--- src/rtl/count_sequencer_if.sv ---
// ----------------------------------------------------------------------------
// count_sequencer_if
// Groups the control inputs and pattern outputs of count_sequencer.
//
// Signalling: there is no valid/ready handshake on this interface. Every
// control input is a level. start is acted on only while the sequencer is
// idle, stop wins over start, and lo/hi are sampled only on an accepted start.
// step and cfg_err are single-cycle registered pulses. All other outputs are
// registered levels, or decodes of registered state.
//
// Signals
//   start, stop   controller -> sequencer   run control levels
//   speed[1:0]    controller -> sequencer   step period = BASE_DIV << speed
//   lo, hi [7:0]  controller -> sequencer   bounce bounds
//   count [7:0]   sequencer -> controller   current pattern value (LEDs)
//   ud            sequencer -> controller   1 = rising phase, 0 = falling
//   busy          sequencer -> controller   not idle
//   step          sequencer -> controller   pulse after each +/-1 change
//   laps  [7:0]   sequencer -> controller   completed up/down cycles, wraps
//   cfg_err       sequencer -> controller   pulse on a rejected start
//   state [2:0]   sequencer -> controller   FSM state, for debug/observation
// ----------------------------------------------------------------------------
interface count_sequencer_if;
    logic       start;
    logic       stop;
    logic [1:0] speed;
    logic [7:0] lo;
    logic [7:0] hi;
    logic [7:0] count;
    logic       ud;
    logic       busy;
    logic       step;
    logic [7:0] laps;
    logic       cfg_err;
    logic [2:0] state;

    modport master (
        output start, stop, speed, lo, hi,
        input  count, ud, busy, step, laps, cfg_err, state
    );

    modport slave (
        input  start, stop, speed, lo, hi,
        output count, ud, busy, step, laps, cfg_err, state
    );
endinterface

--- src/rtl/count_sequencer.sv ---
// ----------------------------------------------------------------------------
// count_sequencer
// Drives an 8-bit LED count in a bounce pattern: it counts up from lo to hi,
// dwells, counts down to lo, dwells, and repeats. The step rate comes from an
// enable-style prescaler, so the whole block runs on clk alone.
//
// Parameters
//   BASE_DIV    clock cycles per step at speed 0 (>= 2)
//   HOLD_TICKS  dwell length at each bound, in step ticks (>= 1)
// Ports
//   clk         system clock, rising edge
//   reset       asynchronous, active-high reset
//   bus         count_sequencer_if.slave (control in, pattern/status out)
// ----------------------------------------------------------------------------
module count_sequencer #(
    parameter int BASE_DIV   = 4,
    parameter int HOLD_TICKS = 2
) (
    input  logic                clk,
    input  logic                reset,
    count_sequencer_if.slave    bus
);

    // The prescaler must reach BASE_DIV*8 - 1 (speed 3).
    localparam int PW = $clog2(BASE_DIV * 8);
    localparam int HW = $clog2(HOLD_TICKS + 1);

    localparam logic [2:0] S_IDLE    = 3'd0;
    localparam logic [2:0] S_UP      = 3'd1;
    localparam logic [2:0] S_HOLD_HI = 3'd2;
    localparam logic [2:0] S_DOWN    = 3'd3;
    localparam logic [2:0] S_HOLD_LO = 3'd4;

    logic [2:0]    state;
    logic [1:0]    speed_q;
    logic [PW-1:0] pre;
    logic [PW-1:0] period_m1;
    logic [HW-1:0] hold;
    logic [7:0]    lo_q;
    logic [7:0]    hi_q;
    logic [7:0]    count;
    logic [7:0]    laps;
    logic          step;
    logic          cfg_err;

    logic          speed_chg;
    logic          tick;
    logic          start_req;
    logic          start_ok;
    logic          hold_done;
    logic          abort;

    always_comb begin
        period_m1 = PW'((BASE_DIV << speed_q) - 1);
        speed_chg = (bus.speed != speed_q);
        // A speed change suppresses the tick so the new period starts cleanly.
        tick      = (state != S_IDLE) && !speed_chg && (pre == period_m1);
        start_req = (state == S_IDLE) && bus.start && !bus.stop;
        start_ok  = start_req && (bus.lo < bus.hi);
        hold_done = (hold == HW'(HOLD_TICKS - 1));
        abort     = (state != S_IDLE) && bus.stop;
    end

    // Prescaler. It is held at zero while idle, so it also reads zero on the
    // cycle that follows an accepted start.
    always_ff @(posedge clk or posedge reset) begin
        if (reset) begin
            speed_q <= 2'd0;
            pre     <= '0;
        end else begin
            speed_q <= bus.speed;
            if (state == S_IDLE || speed_chg || tick || abort)
                pre <= '0;
            else
                pre <= pre + PW'(1);
        end
    end

    // Sequencer FSM.
    always_ff @(posedge clk or posedge reset) begin
        if (reset) begin
            state   <= S_IDLE;
            count   <= 8'd0;
            laps    <= 8'd0;
            lo_q    <= 8'd0;
            hi_q    <= 8'd0;
            hold    <= '0;
            step    <= 1'b0;
            cfg_err <= 1'b0;
        end else begin
            step    <= 1'b0;
            cfg_err <= start_req && !start_ok;
            if (abort) begin
                // count and laps are left as they are, so the LEDs freeze.
                state <= S_IDLE;
                hold  <= '0;
            end else begin
                case (state)
                    S_IDLE: begin
                        if (start_ok) begin
                            lo_q  <= bus.lo;
                            hi_q  <= bus.hi;
                            count <= bus.lo;
                            state <= S_UP;
                        end
                    end
                    S_UP: begin
                        if (tick) begin
                            count <= count + 8'd1;
                            step  <= 1'b1;
                            if (count + 8'd1 == hi_q)
                                state <= S_HOLD_HI;
                        end
                    end
                    S_HOLD_HI: begin
                        if (tick) begin
                            if (hold_done) begin
                                hold  <= '0;
                                state <= S_DOWN;
                            end else begin
                                hold <= hold + HW'(1);
                            end
                        end
                    end
                    S_DOWN: begin
                        if (tick) begin
                            count <= count - 8'd1;
                            step  <= 1'b1;
                            if (count - 8'd1 == lo_q)
                                state <= S_HOLD_LO;
                        end
                    end
                    S_HOLD_LO: begin
                        if (tick) begin
                            if (hold_done) begin
                                hold  <= '0;
                                laps  <= laps + 8'd1;
                                state <= S_UP;
                            end else begin
                                hold <= hold + HW'(1);
                            end
                        end
                    end
                    default: begin
                        state <= S_IDLE;
                        hold  <= '0;
                    end
                endcase
            end
        end
    end

    assign bus.count   = count;
    assign bus.ud      = (state != S_HOLD_HI) && (state != S_DOWN);
    assign bus.busy    = (state != S_IDLE);
    assign bus.step    = step;
    assign bus.laps    = laps;
    assign bus.cfg_err = cfg_err;
    assign bus.state   = state;

endmodule

--- src/flat_wrapper.sv ---
// flat-port wrapper written by rule: the top's interface ports become plain ports
module count_sequencer_flat 
#(
    parameter int BASE_DIV   = 4,
    parameter int HOLD_TICKS = 2
)
  (clk, reset, bus_start, bus_stop, bus_speed, bus_lo, bus_hi, bus_count, bus_ud, bus_busy, bus_step, bus_laps, bus_cfg_err, bus_state);
  count_sequencer_if bus_i ();
  input  logic clk;
  input  logic reset;
  input wire logic [$bits(bus_i.start)-1:0] bus_start;
  input wire logic [$bits(bus_i.stop)-1:0] bus_stop;
  input wire logic [$bits(bus_i.speed)-1:0] bus_speed;
  input wire logic [$bits(bus_i.lo)-1:0] bus_lo;
  input wire logic [$bits(bus_i.hi)-1:0] bus_hi;
  output wire logic [$bits(bus_i.count)-1:0] bus_count;
  output wire logic [$bits(bus_i.ud)-1:0] bus_ud;
  output wire logic [$bits(bus_i.busy)-1:0] bus_busy;
  output wire logic [$bits(bus_i.step)-1:0] bus_step;
  output wire logic [$bits(bus_i.laps)-1:0] bus_laps;
  output wire logic [$bits(bus_i.cfg_err)-1:0] bus_cfg_err;
  output wire logic [$bits(bus_i.state)-1:0] bus_state;
  assign bus_i.start = bus_start;
  assign bus_i.stop = bus_stop;
  assign bus_i.speed = bus_speed;
  assign bus_i.lo = bus_lo;
  assign bus_i.hi = bus_hi;
  assign bus_count = bus_i.count;
  assign bus_ud = bus_i.ud;
  assign bus_busy = bus_i.busy;
  assign bus_step = bus_i.step;
  assign bus_laps = bus_i.laps;
  assign bus_cfg_err = bus_i.cfg_err;
  assign bus_state = bus_i.state;
  count_sequencer #(.BASE_DIV(BASE_DIV), .HOLD_TICKS(HOLD_TICKS)) u_core (.clk(clk), .reset(reset), .bus(bus_i));
endmodule
--- config.mk ---
export PLATFORM = asap7
export DESIGN_NAME = count_sequencer_flat
export DESIGN_NICKNAME = d
export VERILOG_FILES = /design/src/rtl/count_sequencer_if.sv /design/src/rtl/count_sequencer.sv /design/src/flat_wrapper.sv
export SDC_FILE = /design/constraint.sdc
export NUM_CORES = 1
export LEC_CHECK = 0
export BUFFER_PORTS_ARGS = -buffer_cell BUFx2_ASAP7_75t_R
export CORE_ASPECT_RATIO = 2
export CORE_UTILIZATION = 40
export CORNER = BC
export CTS_BUF_LIST = BUFx4_ASAP7_75t_R BUFx8_ASAP7_75t_R
export DETAILED_ROUTE_END_ITERATION = 8
export MAX_ROUTING_LAYER = M5
export PLACE_DENSITY = 0.6
export SYNTH_ARGS = -nofsm -noshare
export SYNTH_HDL_FRONTEND = slang
export SYNTH_SLANG_ARGS = --single-unit
--- constraint.sdc ---
# times in ps, capacitances in fF
create_clock -name clk -period 370 [get_ports clk]
set_input_delay 37 -clock clk [delete_from_list [all_inputs] [get_ports clk]]
set_output_delay 37 -clock clk [all_outputs]
set_load 2 [all_outputs]
Word-level counts from Yosys, hierarchy flattened
Cells that the tools add are included.
Widths: inputs -> output; s select.
{"block": "classes", "add_sub_neg": 6, "magnitude_cmp": 1, "eq_ne": 25, "shift": 1, "n_mux": 23, "bitwise_logic": 1, "reduce_logical": 25}
{"operator": "$mux 3", "n": 10}
{"operator": "$ne 3x1->1 const B", "n": 10}
{"operator": "$mux 8", "n": 3}
{"operator": "$pmux 8 s3", "n": 1}
{"operator": "$add 8x1->8 const B", "n": 2}
{"operator": "$eq 8x8->1", "n": 2}
{"operator": "$pmux 3 s5", "n": 1}
{"operator": "$reduce_and 9->1", "n": 1}
{"operator": "$logic_and 1x1->1", "n": 8}
{"operator": "$lt 8x8->1", "n": 1}
{"operator": "$ne 2x1->1 const B", "n": 4}
{"operator": "$sub 8x1->8 const B", "n": 1}
{"operator": "$eq 3x2->1 const B", "n": 2}
{"operator": "$mux 2", "n": 3}
{"operator": "$ne 3x2->1 const B", "n": 2}
{"operator": "$reduce_bool 3->1", "n": 2}
{"operator": "$add 5x1->5 const B", "n": 1}
{"operator": "$eq 5x5->1", "n": 1}
{"operator": "$mux 5", "n": 1}
{"operator": "$reduce_and 5->1", "n": 1}
{"operator": "$shl 3x2->5 const A", "n": 1}
{"operator": "$sub 5x2->5 const B", "n": 1}
{"operator": "$pmux 2 s2", "n": 1}
{"operator": "$reduce_and 4->1", "n": 1}
{"operator": "14 further kinds", "n": 21}
{"block": "totals", "register_bits": 46, "in_bits": 22, "output_inout_bits": 23, "word_cells": 92}

Logic depth before layout (Yosys ltp)
Gate-level depths: netlist (run 1).
{"block": "depth", "ltp_word": 7, "ltp_mapped": 11, "ltp_nobuf": 9}

Worst setup path before layout (run 1)
OpenSTA, ideal clock, no wires.
{"block": "synth_timing", "path_type": "reg2reg", "startpoint": "register u_core.count[2] (netlist: u_core.bus.count[2])", "endpoint": "register u_core.state[1] (netlist: u_core.bus.state[1])", "setup_time_ps": 14.8, "arrival_ps": 268.0, "required_time_ps": 355.2, "slack_ps": 87.2, "path_stages_with_launch": 11, "path_cell_list": "DFFASRHQNx1 > BUFx2 > OR4x1 > BUFx2 > OR3x2 > XNOR2x2 > AND5x1 > AO31x2 > AND4x1 > AND4x1 > AO21x1"}
{"block": "synth_between", "elab_chain_cells": 4, "word_cells_on_any_way": 7, "cone_classes": "2 x add/sub; 4 x eq/ne; 1 x reduce/logical"}
{"element": "from (decl)", "line_no": "count_sequencer.sv:41", "source": "logic [7:0] count;"}
{"element": "from (signal assigned)", "line_no": "count_sequencer.sv:103", "source": "count <= bus.lo;"}
{"element": "from (signal assigned)", "line_no": "count_sequencer.sv:109", "source": "count <= count + 8'd1;"}
{"element": "from (signal assigned)", "line_no": "count_sequencer.sv:127", "source": "count <= count - 8'd1;"}
{"element": "$sub 8x1->8 or $add 8x1->8 (tied branches)", "line_no": "count_sequencer.sv:129, count_sequencer.sv:111"}
{"element": "$eq 8x8->1 (on tied branches)", "line_no": "count_sequencer.sv:129, count_sequencer.sv:111"}
{"element": "$ne 3x1->1 (no line)"}
{"element": "$reduce_and 9->1 (no line) (*)"}
{"element": "to (signal assigned)", "line_no": "count_sequencer.sv:130", "source": "state <= S_HOLD_LO;"}
{"element": "to (signal assigned)", "line_no": "count_sequencer.sv:138", "source": "state <= S_UP;"}
{"element": "to (signal assigned)", "line_no": "count_sequencer.sv:145", "source": "state <= S_IDLE;"}
{"element": "to (decl)", "line_no": "count_sequencer.sv:34", "source": "logic [2:0] state;"}
Mark *: on every way between the ends. The rest lies on a longest branch, timed or not.
A chain may end at the register's enable or synchronous reset.

Final worst setup path (run 1)
Same ends and word-level chain as after synthesis.

==> out/metrics.yaml, run 1 <==
post_synth_inst_count: 336
die_h_um: 17.28
via_count: 3228
worst_path_arrival_time_ps: 331
irDropWorstVdd_v: 0.003944
cpMaxStageDelayCell: "DFFASRHQNx1"
final_period_minus_worst_setup_slack_ps: 299.7
worst-setup-path-type: "register to register"
final_core_utilization: 0.4809
overflow: 0
antenna-diode-count: 0
ctsRootBufferMaster: "BUFx4"
unrepaired_setup_endpoints_after_global_routing: "no"
gp_routability_congestion: 0.5870
cpPeakStageDelay_ps: 66
setup_violations: 0
post-route-cell-area_um2: 55.36
timing.critical_path.to_type: "register"
ys_dominant_reg_cell: "DFFASRHQNx1"
finalPower_mw: 1.070
cts_buffers: 5
antenna_violating_nets_post_route: 0
ys_top_cells_by_area: "DFFASRHQNx1 (37%), XNOR2x2 (11%), NAND2x1 (6.6%)"
timing.setup.tns_ps: 0
syn-cell-area_um2: 46.71
numPortBuffers: 44
cts.clk_slew.worst_paths_ps: 19
share_comb_of_total_power: 0.594
power.switching_fraction: 0.3938
critical_path.n_buffers_inverters: 0
synth.yosys.seq_area_share: 0.3733
hp-class: "input port to register"
synth_top_area_frac: 0.3733
cts.sinks: 46
coreArea_um2: 115.1
wl_um: 1038
ys_async_sr_fraction: 1.000
worst-slew-pin-transition_ps: 142.5
status: "finished clean"
floorplan.die_area_um2: 166.6
drcViolationCount: 0
detail_route.iter0.violations: 42
wl_per_cell_um: 1.937
net_switching_power_figure_uw: 421.5
yosys.area.top_type: "DFFASRHQNx1"
die_w_um: 9.641
yosysWarnings: 1
seq_power_share: 0.301
grt_pass1_vias: 3152
cts_max_level: 2
number_of_rows_created_at_floorplan: 56
finalMaxSlewViolations: 0
grt_util_all_layers: 0.1037
critical-path-top-cell-by-count: "AND4x1"
fmax_mhz: 3337
crit_path_max_fanout: 10
critical_path_cell_count: 8
detailedPlacementHpwl_um: 848.6
worstRegToRegCells: 8
p_leak_nw: 29.29
cts_tree: "done"
place_area_um2: 54.37
initial_cell_density_of_the_core: 0.4058
grt_max_degree: 35
critPathTopFamily: "simple AND/OR/NAND/NOR gates"
clock_tree.buffer_depth: 2
finalNetCount: 445
worst-endpoint-required_ps: 401
synth.most_common_cell: "DFFASRHQNx1"
final.setup_skew_ps: 2.880
internal_power_uw: 648.8
pwr_density_cell_mw_per_mm2: 19330
timing.reg2reg.setup_slack_ps: 70
clkLatencyLatePin_ps: 44
synthTopCellsByCount: "DFFASRHQNx1 (46), INVx1 (41), NAND2x1 (35)"
crit_chain: "OR4x1, OR3x2, XNOR2x2, AND5x1, AO31x2, AND4x1, AND4x1, AO21x1"
post-cts-setup-buffers: 0
vias_per_cell: 6.022
detailedRoute.firstPassIterationCount: 3
design.portCount: 45
post_synth_num_cell_types: 40
final-hold-violation-count: 0
post_route_cells_drive_above_1_share: 0.3774
first_pass_grt_wire_length_um: 1630
synth.ff_latch_count: 46
area_growth_pct: 18.51
clock_power_share: 0.105
whs_path_depth: 2
critical_path.startpoint_type: "register"
max_cap_viol_count: 0
avgSynthCellArea_um2: 0.1390
final_min_period_over_clock_period: 0.8100
timing.max_slew.rel_slack: 0.5547
metal layers:
metal | routed length [um] | GRT usage
M7 | 0 | -
M4 | 41 | 0.01191
M5 | 33 | 0.02428
M6 | 0 | -
M3 | 643 | 0.1975
M2 | 319 | 0.1434
cell type report:
cell class | instances | area, um^2
flip-flops and latches | 46 | 17.44
inverters | 42 | 1.866
fillers | 642 | 59.76
clock buffers | 7 | 0.7873
well taps | 112 | 3.266
repair buffers | 53 | 3.966
clock inverters | 1 | 0.05832
multi-input cells | 229 | 25.97
tie cells | 46 | 2.012
flip-flops by register name, indices dropped and copies added (netlist names):
signal and cells:
u_core.bus.cfg_err 1, u_core.bus.count 8, u_core.bus.laps 8, u_core.bus.state 3, u_core.bus.step 1, u_core.hi_q 8, u_core.hold 2, u_core.lo_q 8
u_core.pre 5, u_core.speed_q 2
path summary, 6_finish.rpt:
check,startpoint,end
max,u_core.bus.count[2],u_core.bus.state[1]
max in group asynchronous,reset,u_core.pre[4]
max reg2reg,u_core.bus.count[2],u_core.bus.state[1]
min,bus_speed[0],u_core.speed_q[0]
min reg2reg,u_core.hold[1],u_core.hold[1]
min in group asynchronous,reset,u_core.bus.step
placed cells by master, fill, tap and decap left out, drive strengths merged, types with 9 or more instances in the layout:
| cell | Yosys | layout |
|---|---|---|
| BUF | 18 | 60 |
| DFFASRHQN | 46 | 46 |
| TIEHI | 1 | 46 |
| INV | 42 | 43 |
| NAND2 | 36 | 36 |
| XNOR2 | 33 | 33 |
| OA21 | 23 | 23 |
| AO21 | 14 | 14 |
| AND3 | 14 | 14 |
| OR3 | 14 | 14 |
| XOR2 | 11 | 11 |
| AND4 | 10 | 10 |
| AND2 | 9 | 9 |
power by group through the flow:
stage                     combinational (mW)  clock (mW)  sequential (mW)
after floorplan                        0.585           0            0.291
after global placement                 0.635           0            0.326
after detailed placement               0.636           0            0.327
after CTS                              0.638       0.116            0.322
after global routing                   0.661       0.120            0.327
final                                  0.636       0.113            0.322
cell families (layout without fill, tap and decap cells):
| group | Yosys count | after routing | share of synthesized area |
|---|---|---|---|
| other | 1 | 46 | 0.0009363 |
| XOR/XNOR | 44 | 44 | 0.1517 |
| AO/OA/AOI/OAI | 74 | 74 | 0.1835 |
| buffers and inverters | 60 | 103 | 0.06991 |
| flip-flops | 46 | 46 | 0.3733 |
| adder cells (fa/ha/maj) | 1 | 1 | 0.002809 |
| AND/OR/NAND/NOR | 110 | 110 | 0.2179 |
timing repair:
item	in CTS	in global routing
hold buffers	2	0
resized for setup	0	0
hold endpoints to repair	2	0
per-stage QoR:
step / worst slack, ps / cells / hold slack, ps
floorplan: 87.25 / 381 / 27.03
global placement: 76.00 / 526 / 37.76
detailed placement: 73.18 / 526 / 38.04
CTS: 69.72 / 536 / 3.618
global route: 61.25 / 536 / 3.069
finish: 70.30 / 536 / 4.848
Power figures use the tool's default switching activity.
==> run 2, diff against run 1 <==
Settings changed: ABC_AREA set to 1.
Clock period 370 ps to 290 ps, I/O delays scaled along.
==> run 2 against run 1 <==
Compared with the run above: clock power increased by 19%; setup slack worse by 36 ps; core utilization down 0.11 points; combinational power increased by 90%; largest cell class unchanged; highest routed layer unchanged; sequential share of layout area shrank 5.0 points; critical path depth up 2.
==> out/metrics.yaml, run 2 <==
layout_commonest_cell: "NOR2x1"
worstReg2RegEnd: "u_core.bus.state[0]"
worst-setup-path-type: "register to register"
worstRegToRegCells: 10  # +2
hold_sp: "bus_hi[3]"
avgSynthCellArea_um2: 0.1300  # -6.5%
synth.most_common_cell: "NOR2x1"
worst-slew-pin-transition_ps: 143.3  # +0.7858 ps
fmax_mhz: 3917  # +17%
hp-class: "input port to register"
ys_top_cells_by_area: "DFFASRHQNx1 (31%), NOR2x1 (10%), XOR2x2 (7.5%)"
via_count: 3806  # +18%
post_synth_inst_count: 429  # +28%
detailedPlacementHpwl_um: 945.3  # +11%
crit_path_max_fanout: 7  # -3
irDropWorstVdd_v: 0.005582  # +42%
unrepaired_setup_endpoints_after_global_routing: "no"
final_period_minus_worst_setup_slack_ps: 255.3  # -44.37 ps
finalPower_mw: 1.786  # +67%
synth.ff_latch_count: 46  # unchanged
layout_setup_ws_ps: 34.68  # -35.63 ps
vias_per_cell: 5.802  # -3.7%
area_growth_pct: 17.80
ys_async_sr_fraction: 1.000  # unchanged
die_w_um: 10.35  # +7.4%
initial_cell_density_of_the_core: 0.4073  # +0.001508
yosysWarnings: 1  # unchanged
grt_pass1_vias: 3751  # +19%
final.setup_skew_ps: 3.435  # +0.5550 ps
final_min_period_over_clock_period: 0.8804  # +0.07043
synthTopCellsByCount: "NOR2x1 (64), INVx1 (58), DFFASRHQNx1 (46)"
number_of_rows_created_at_floorplan: 61  # +8.9%
ctsRootBufferMaster: "BUFx4"
post_route_cells_drive_above_1_share: 0.2940  # -0.08335
layout_common_cells: "NOR2x1 (64), INVx1 (58), BUFx2 (54), DFFASRHQNx1 (46), TIEHIx1 (46)"
drcViolationCount: 0  # unchanged
whs_path_depth: 2  # unchanged
cts.clk_slew.worst_paths_ps: 20  # about the same
max_cap_viol_count: 0  # unchanged
synth.yosys.seq_area_share: 0.3126  # -0.06069
min_delay_worst_endpoint: "u_core.hi_q[3]"
floorplan.die_area_um2: 193.5  # +16%
timing.critical_path.to_type: "register"
final_core_utilization: 0.4798  # -0.001102
cts_tree: "done"
worst_path_arrival_time_ps: 286  # -45 ps
stdcell_count: 656  # +22%
antenna-diode-count: 0  # unchanged
place_area_um2: 64.21  # +18%
place_ws_ps: 38.80  # -34.38 ps
wl_per_cell_um: 1.732  # -11%
die_h_um: 18.70  # +8.2%
status: "finished clean"
crit_path_start: "u_core.bus.count[0]"
reg_to_reg_critical_path_startpoint: "u_core.bus.count[0]"
yosys.area.top_type: "DFFASRHQNx1"
grt_util_all_layers: 0.09773  # -0.006014
syn-cell-area_um2: 55.78  # +19%
wl_um: 1136  # +9.4%
grt_max_degree: 47  # +34%
timing.max_slew.rel_slack: 0.5523  # -0.002455
synth_top_area_frac: 0.3126  # -0.06069
final.hold.worst_slack_ps: 1.098  # -3.750 ps
cts_buffers: 5  # unchanged
pwr_density_cell_mw_per_mm2: 27180  # +41%
post_synth_num_cell_types: 37  # -7.5%
finalNetCount: 555  # +25%
ctsResizeCount: 0  # unchanged
final-hold-violation-count: 0  # unchanged
post-cts-setup-buffers: 0  # unchanged
detailedRoute.firstPassIterationCount: 3  # unchanged
post-route-cell-area_um2: 65.71  # +19%
antenna_violating_nets_post_route: 0  # unchanged
p_leak_nw: 33.81  # +15%
clock_tree.buffer_depth: 2  # unchanged
clkLatencyLatePin_ps: 44  # about the same
setup_violations: 0  # unchanged
detail_route.iter0.violations: 60  # +43%
cts.sinks: 46  # unchanged
overflow: 0  # unchanged
gp_routability_congestion: 0.5769  # -1.7%
number_of_placed_cells_counting_well_taps: 638  # +21%
coreArea_um2: 137.0  # +19%
ys_dominant_reg_cell: "DFFASRHQNx1"
timing.reg2reg.setup_slack_ps: 35  # -36 ps
finalMaxSlewViolations: 0  # unchanged
first_pass_grt_wire_length_um: 1836  # +13%
critical_path.startpoint_type: "register"
worst-endpoint-required_ps: 320  # -81 ps
design.portCount: 45  # unchanged
timing.setup.tns_ps: 0  # unchanged
numPortBuffers: 44  # unchanged
cts_max_level: 2  # unchanged
[run 2: cells by family (layout without fill, tap and decap cells)]
| kind of cell | Yosys count | count (layout) | share of synthesized area |
|---|---|---|---|
| adders and majority gates | 3 | 3 | 0.007057 |
| buffers and inverters | 81 | 141 | 0.07867 |
| xor gates and xnor gates | 32 | 32 | 0.09226 |
| other | 1 | 46 | 0.0007841 |
| AOI/OAI and AO/OA | 96 | 96 | 0.1837 |
| and+or+nand+nor | 170 | 170 | 0.3249 |
| DFF | 46 | 46 | 0.3126 |
[run 2: metal layers]
metal / wire length (um) / share of wire / global-route usage / up-vias
M4: 44 / 0.039 / 0.01319 / 22
M2: 363 / 0.32 / 0.1287 / 2142
M7: 0 / 0 / - / -
M3: 706 / 0.62 / 0.1961 / 119
M6: 0 / 0 / - / 0
M1: - / - / - / 1523
M5: 22 / 0.019 / 0.01683 / 0
[run 2: how the worst max path moves through the flow]
stage	to	slack, ps	cells past startpoint
floorplan	u_core.bus.state[2]	51	10
global placement	u_core.bus.state[0]	41	10
detailed placement	u_core.bus.state[2]	39	10
CTS	u_core.bus.state[2]	36	10
global route	u_core.bus.state[0]	25	10
finish	u_core.bus.state[0]	35	10
[run 2: cell type report]
class | instances | area [um^2]
fillers | 777 | 71.25
multi-input cells | 301 | 33.91
flip-flops and latches | 46 | 17.44
repair buffers | 63 | 4.724
well taps | 122 | 3.558
inverters | 70 | 3.295
tie cells | 46 | 2.012
clock buffers | 6 | 0.6124
clock inverters | 2 | 0.1604
[run 2: power breakdown]
| group | switching, mW | internal (mW) |
|---|---|---|
| logic | 0.701 | 0.506 |
| registers | 0.124 | 0.319 |
| clock network | 0.0812 | 0.0537 |
| total | 0.906 | 0.880 |
[run 2: critical path, stage by stage (launching register included)]
cell         delay, ps
DFFASRHQNx1         66
BUFx3               28
XNOR2x2             32
AND2x2              18
OAI21x1              9
NOR2x1              14
NAND3x1             16
NOR2x1              10
AOI21x1             18
NOR3x1              20
NOR2x2               8
[run 2: what timing repair did]
item,4_1_cts,5_1_grt
endpoints found under the hold margin,8,0
setup endpoints to repair,0,0
hold buffers,10,0
==> run 3, diff against run 2 <==
Settings changed: CORE_UTILIZATION 40 to 55, CTS_CLUSTER_SIZE set to 20, PLACE_DENSITY 0.6 to 0.77.
==> run 3 against run 2 <==
Compared with the run above: setup slack got worse by 5.3 ps; combinational power is essentially flat; final cell count down 2.6%; first-iteration DRC count fell by 22%; core utilization increased by 18 points; flip-flop and latch count unchanged; critical path depth increased by 1; largest cell class unchanged; highest routed layer unchanged.
==> out/metrics.yaml, run 3 (synthesis results as in run 2) <==
timing.setup.tns_ps: 0  # unchanged
irDropWorstVdd_v: 0.005907  # +5.8%
gp_routability_congestion: 0.5966  # +3.4%
finalMaxSlewViolations: 0  # unchanged
ctsRootBufferMaster: "BUFx4"
max_cap_viol_count: 0  # unchanged
post_route_cells_drive_above_1_share: 0.2953  # +0.001320
die_w_um: 9.121  # -12%
clkLatencyLatePin_ps: 44  # about the same
detail_route.iter0.violations: 47  # -22%
worst-setup-path-type: "register to register"
area_growth_pct: 16.86
design.portCount: 45  # unchanged
coreArea_um2: 99.32  # -27%
internal_power_uw: 871.5  # -0.92%
register_area_um2: 17.44  # unchanged
post-cts-setup-buffers: 0  # unchanged
final_period_minus_worst_setup_slack_ps: 260.6  # +5.267 ps
cts.clk_slew.worst_paths_ps: 20  # about the same
clock_tree.buffer_depth: 2  # unchanged
number_of_rows_created_at_floorplan: 52  # -15%
wl_um: 1117  # -1.7%
pwr_density_cell_mw_per_mm2: 27380  # +0.76%
antenna_violating_nets_post_route: 0  # unchanged
share_comb_of_total_power: 0.680  # +0.004
wl_per_cell_um: 1.748  # +0.94%
numPortBuffers: 44  # unchanged
initial_cell_density_of_the_core: 0.5617  # +0.1544
cts_max_level: 2  # unchanged
crit_path_max_fanout: 7  # unchanged
final.fill_count: 584  # -25%
p_leak_nw: 33.76  # -0.12%
cts_buffers: 5  # unchanged
net_switching_power_figure_uw: 913.5  # +0.80%
layout_common_cells: "NOR2x1 (64), INVx1 (58), BUFx2 (55), DFFASRHQNx1 (46), TIEHIx1 (46)"
layout_commonest_cell: "NOR2x1"
drcViolationCount: 0  # unchanged
timing.max_slew.rel_slack: 0.6369  # +0.08460
floorplan.die_area_um2: 148.1  # -23%
detailedPlacementHpwl_um: 928.7  # -1.8%
via_count: 3828  # +0.58%
final_min_period_over_clock_period: 0.8986  # +0.01816
die_h_um: 16.24  # -13%
hp-class: "input port to register"
detailedRoute.firstPassIterationCount: 4  # +1
setup_violations: 0  # unchanged
final-hold-violation-count: 0  # unchanged
timing.critical_path.to_type: "register"
critical_path.startpoint_type: "register"
multi_input_comb_area_um2: 33.91  # unchanged
cts.sinks: 46  # unchanged
power.switching_fraction: 0.5117  # +0.004287
unrepaired_setup_endpoints_after_global_routing: "no"
grt_util_all_layers: 0.1257  # +0.02801
overflow: 0  # unchanged
fmax_mhz: 3837  # -2.0%
finalPower_mw: 1.785  # about the same
first_pass_grt_wire_length_um: 1825  # -0.60%
status: "finished clean"
seq_power_share: 0.250  # +0.002
grt_pass1_vias: 3901  # +4.0%
final.setup_skew_ps: 3.217  # -0.2183 ps
worst-slew-pin-transition_ps: 116.2  # -27.07 ps
finalNetCount: 556  # +0.18%
grt_max_degree: 47  # unchanged
worst-endpoint-required_ps: 320  # about the same
antenna-diode-count: 0  # unchanged
worst_path_arrival_time_ps: 291  # +5 ps
vias_per_cell: 5.991  # +3.3%
timing.reg2reg.setup_slack_ps: 29  # -5 ps
clock_power_share: 0.071  # -0.005
cts_tree: "done"
-- run 3: changes by cell type in the layout (fill, tap and decap cells not counted), sizes merged --
cell  previous run  this run
INV             72        73
-- run 3: path summary, 6_finish.rpt --
kind,to,startpoint,cells past startpoint
hold reg to reg,u_core.hold[0],u_core.hold[0],2
hold / removal,u_core.hi_q[7],bus_hi[7],2
max in group asynchronous,u_core.speed_q[1],reset,3
setup / recovery,u_core.bus.state[0],u_core.bus.count[3],11
setup reg to reg,u_core.bus.state[0],u_core.bus.count[3],11
min in group asynchronous,u_core.lo_q[6],reset,3
-- run 3: routing by layer --
metal / vias up / track usage / wire length [um]
M7: - / - / 0
M6: 0 / - / 0
M5: 0 / 0.02963 / 39
M4: 32 / 0.01244 / 52
M3: 160 / 0.2548 / 699
M2: 2112 / 0.1598 / 326
M1: 1524 / - / -
-- run 3: layout make-up --
| class | instances | area share |
|---|---|---|
| Tie cell | 46 | 0.03087 |
| Tap cell | 104 | 0.04652 |
| Multi-Input combinational cell | 301 | 0.5202 |
| Inverter | 70 | 0.05055 |
| Clock inverter | 3 | 0.002908 |
| Clock buffer | 5 | 0.007828 |
| Timing Repair Buffer | 64 | 0.07359 |
| Sequential cell | 46 | 0.2675 |
-- run 3: worst max-delay path, stage by stage (launching register included) --
cell	delay, ps
DFFASRHQNx1	60
BUFx3	23
INVx4	11
NAND3x2	21
NOR2x2	19
XOR2x2	29
NOR2x1	8
OAI21x1	13
NOR2x1	11
AOI21x1	19
NOR3x1	21
NOR2x2	9
-- run 3: power by group through the flow --
stage	Combinational, mW	Sequential (mW)	Clock (mW)
after floorplan	1.10	0.414	0
after global placement	1.19	0.451	0
after detailed placement	1.20	0.454	0
after CTS	1.21	0.447	0.129
after global routing	1.26	0.453	0.134
final	1.21	0.446	0.126
-- run 3: repair_timing --
action / in CTS / in global routing
hold endpoints to repair: 7 / 2
hold buffers: 9 / 2
setup endpoints to repair: 0 / 0
gates resized for setup: 0 / 0
-- run 3: through the flow --
step | hold WS (ps) | worst slack, ps | util | cell area, um^2 | std cells
after CTS | 0.04273 | 31.61 | 0.6549 | 65.04 | 637
final | 1.750 | 29.41 | 0.6563 | 65.19 | 639
after global placement | 31.62 | 38.79 | 0.6412 | 63.69 | 620
after floorplan | 19.03 | 51.02 | - | 57.75 | 474
after global routing | 0.4307 | 21.80 | 0.6563 | 65.19 | 639
after detailed placement | 31.99 | 34.98 | 0.6412 | 63.69 | 620
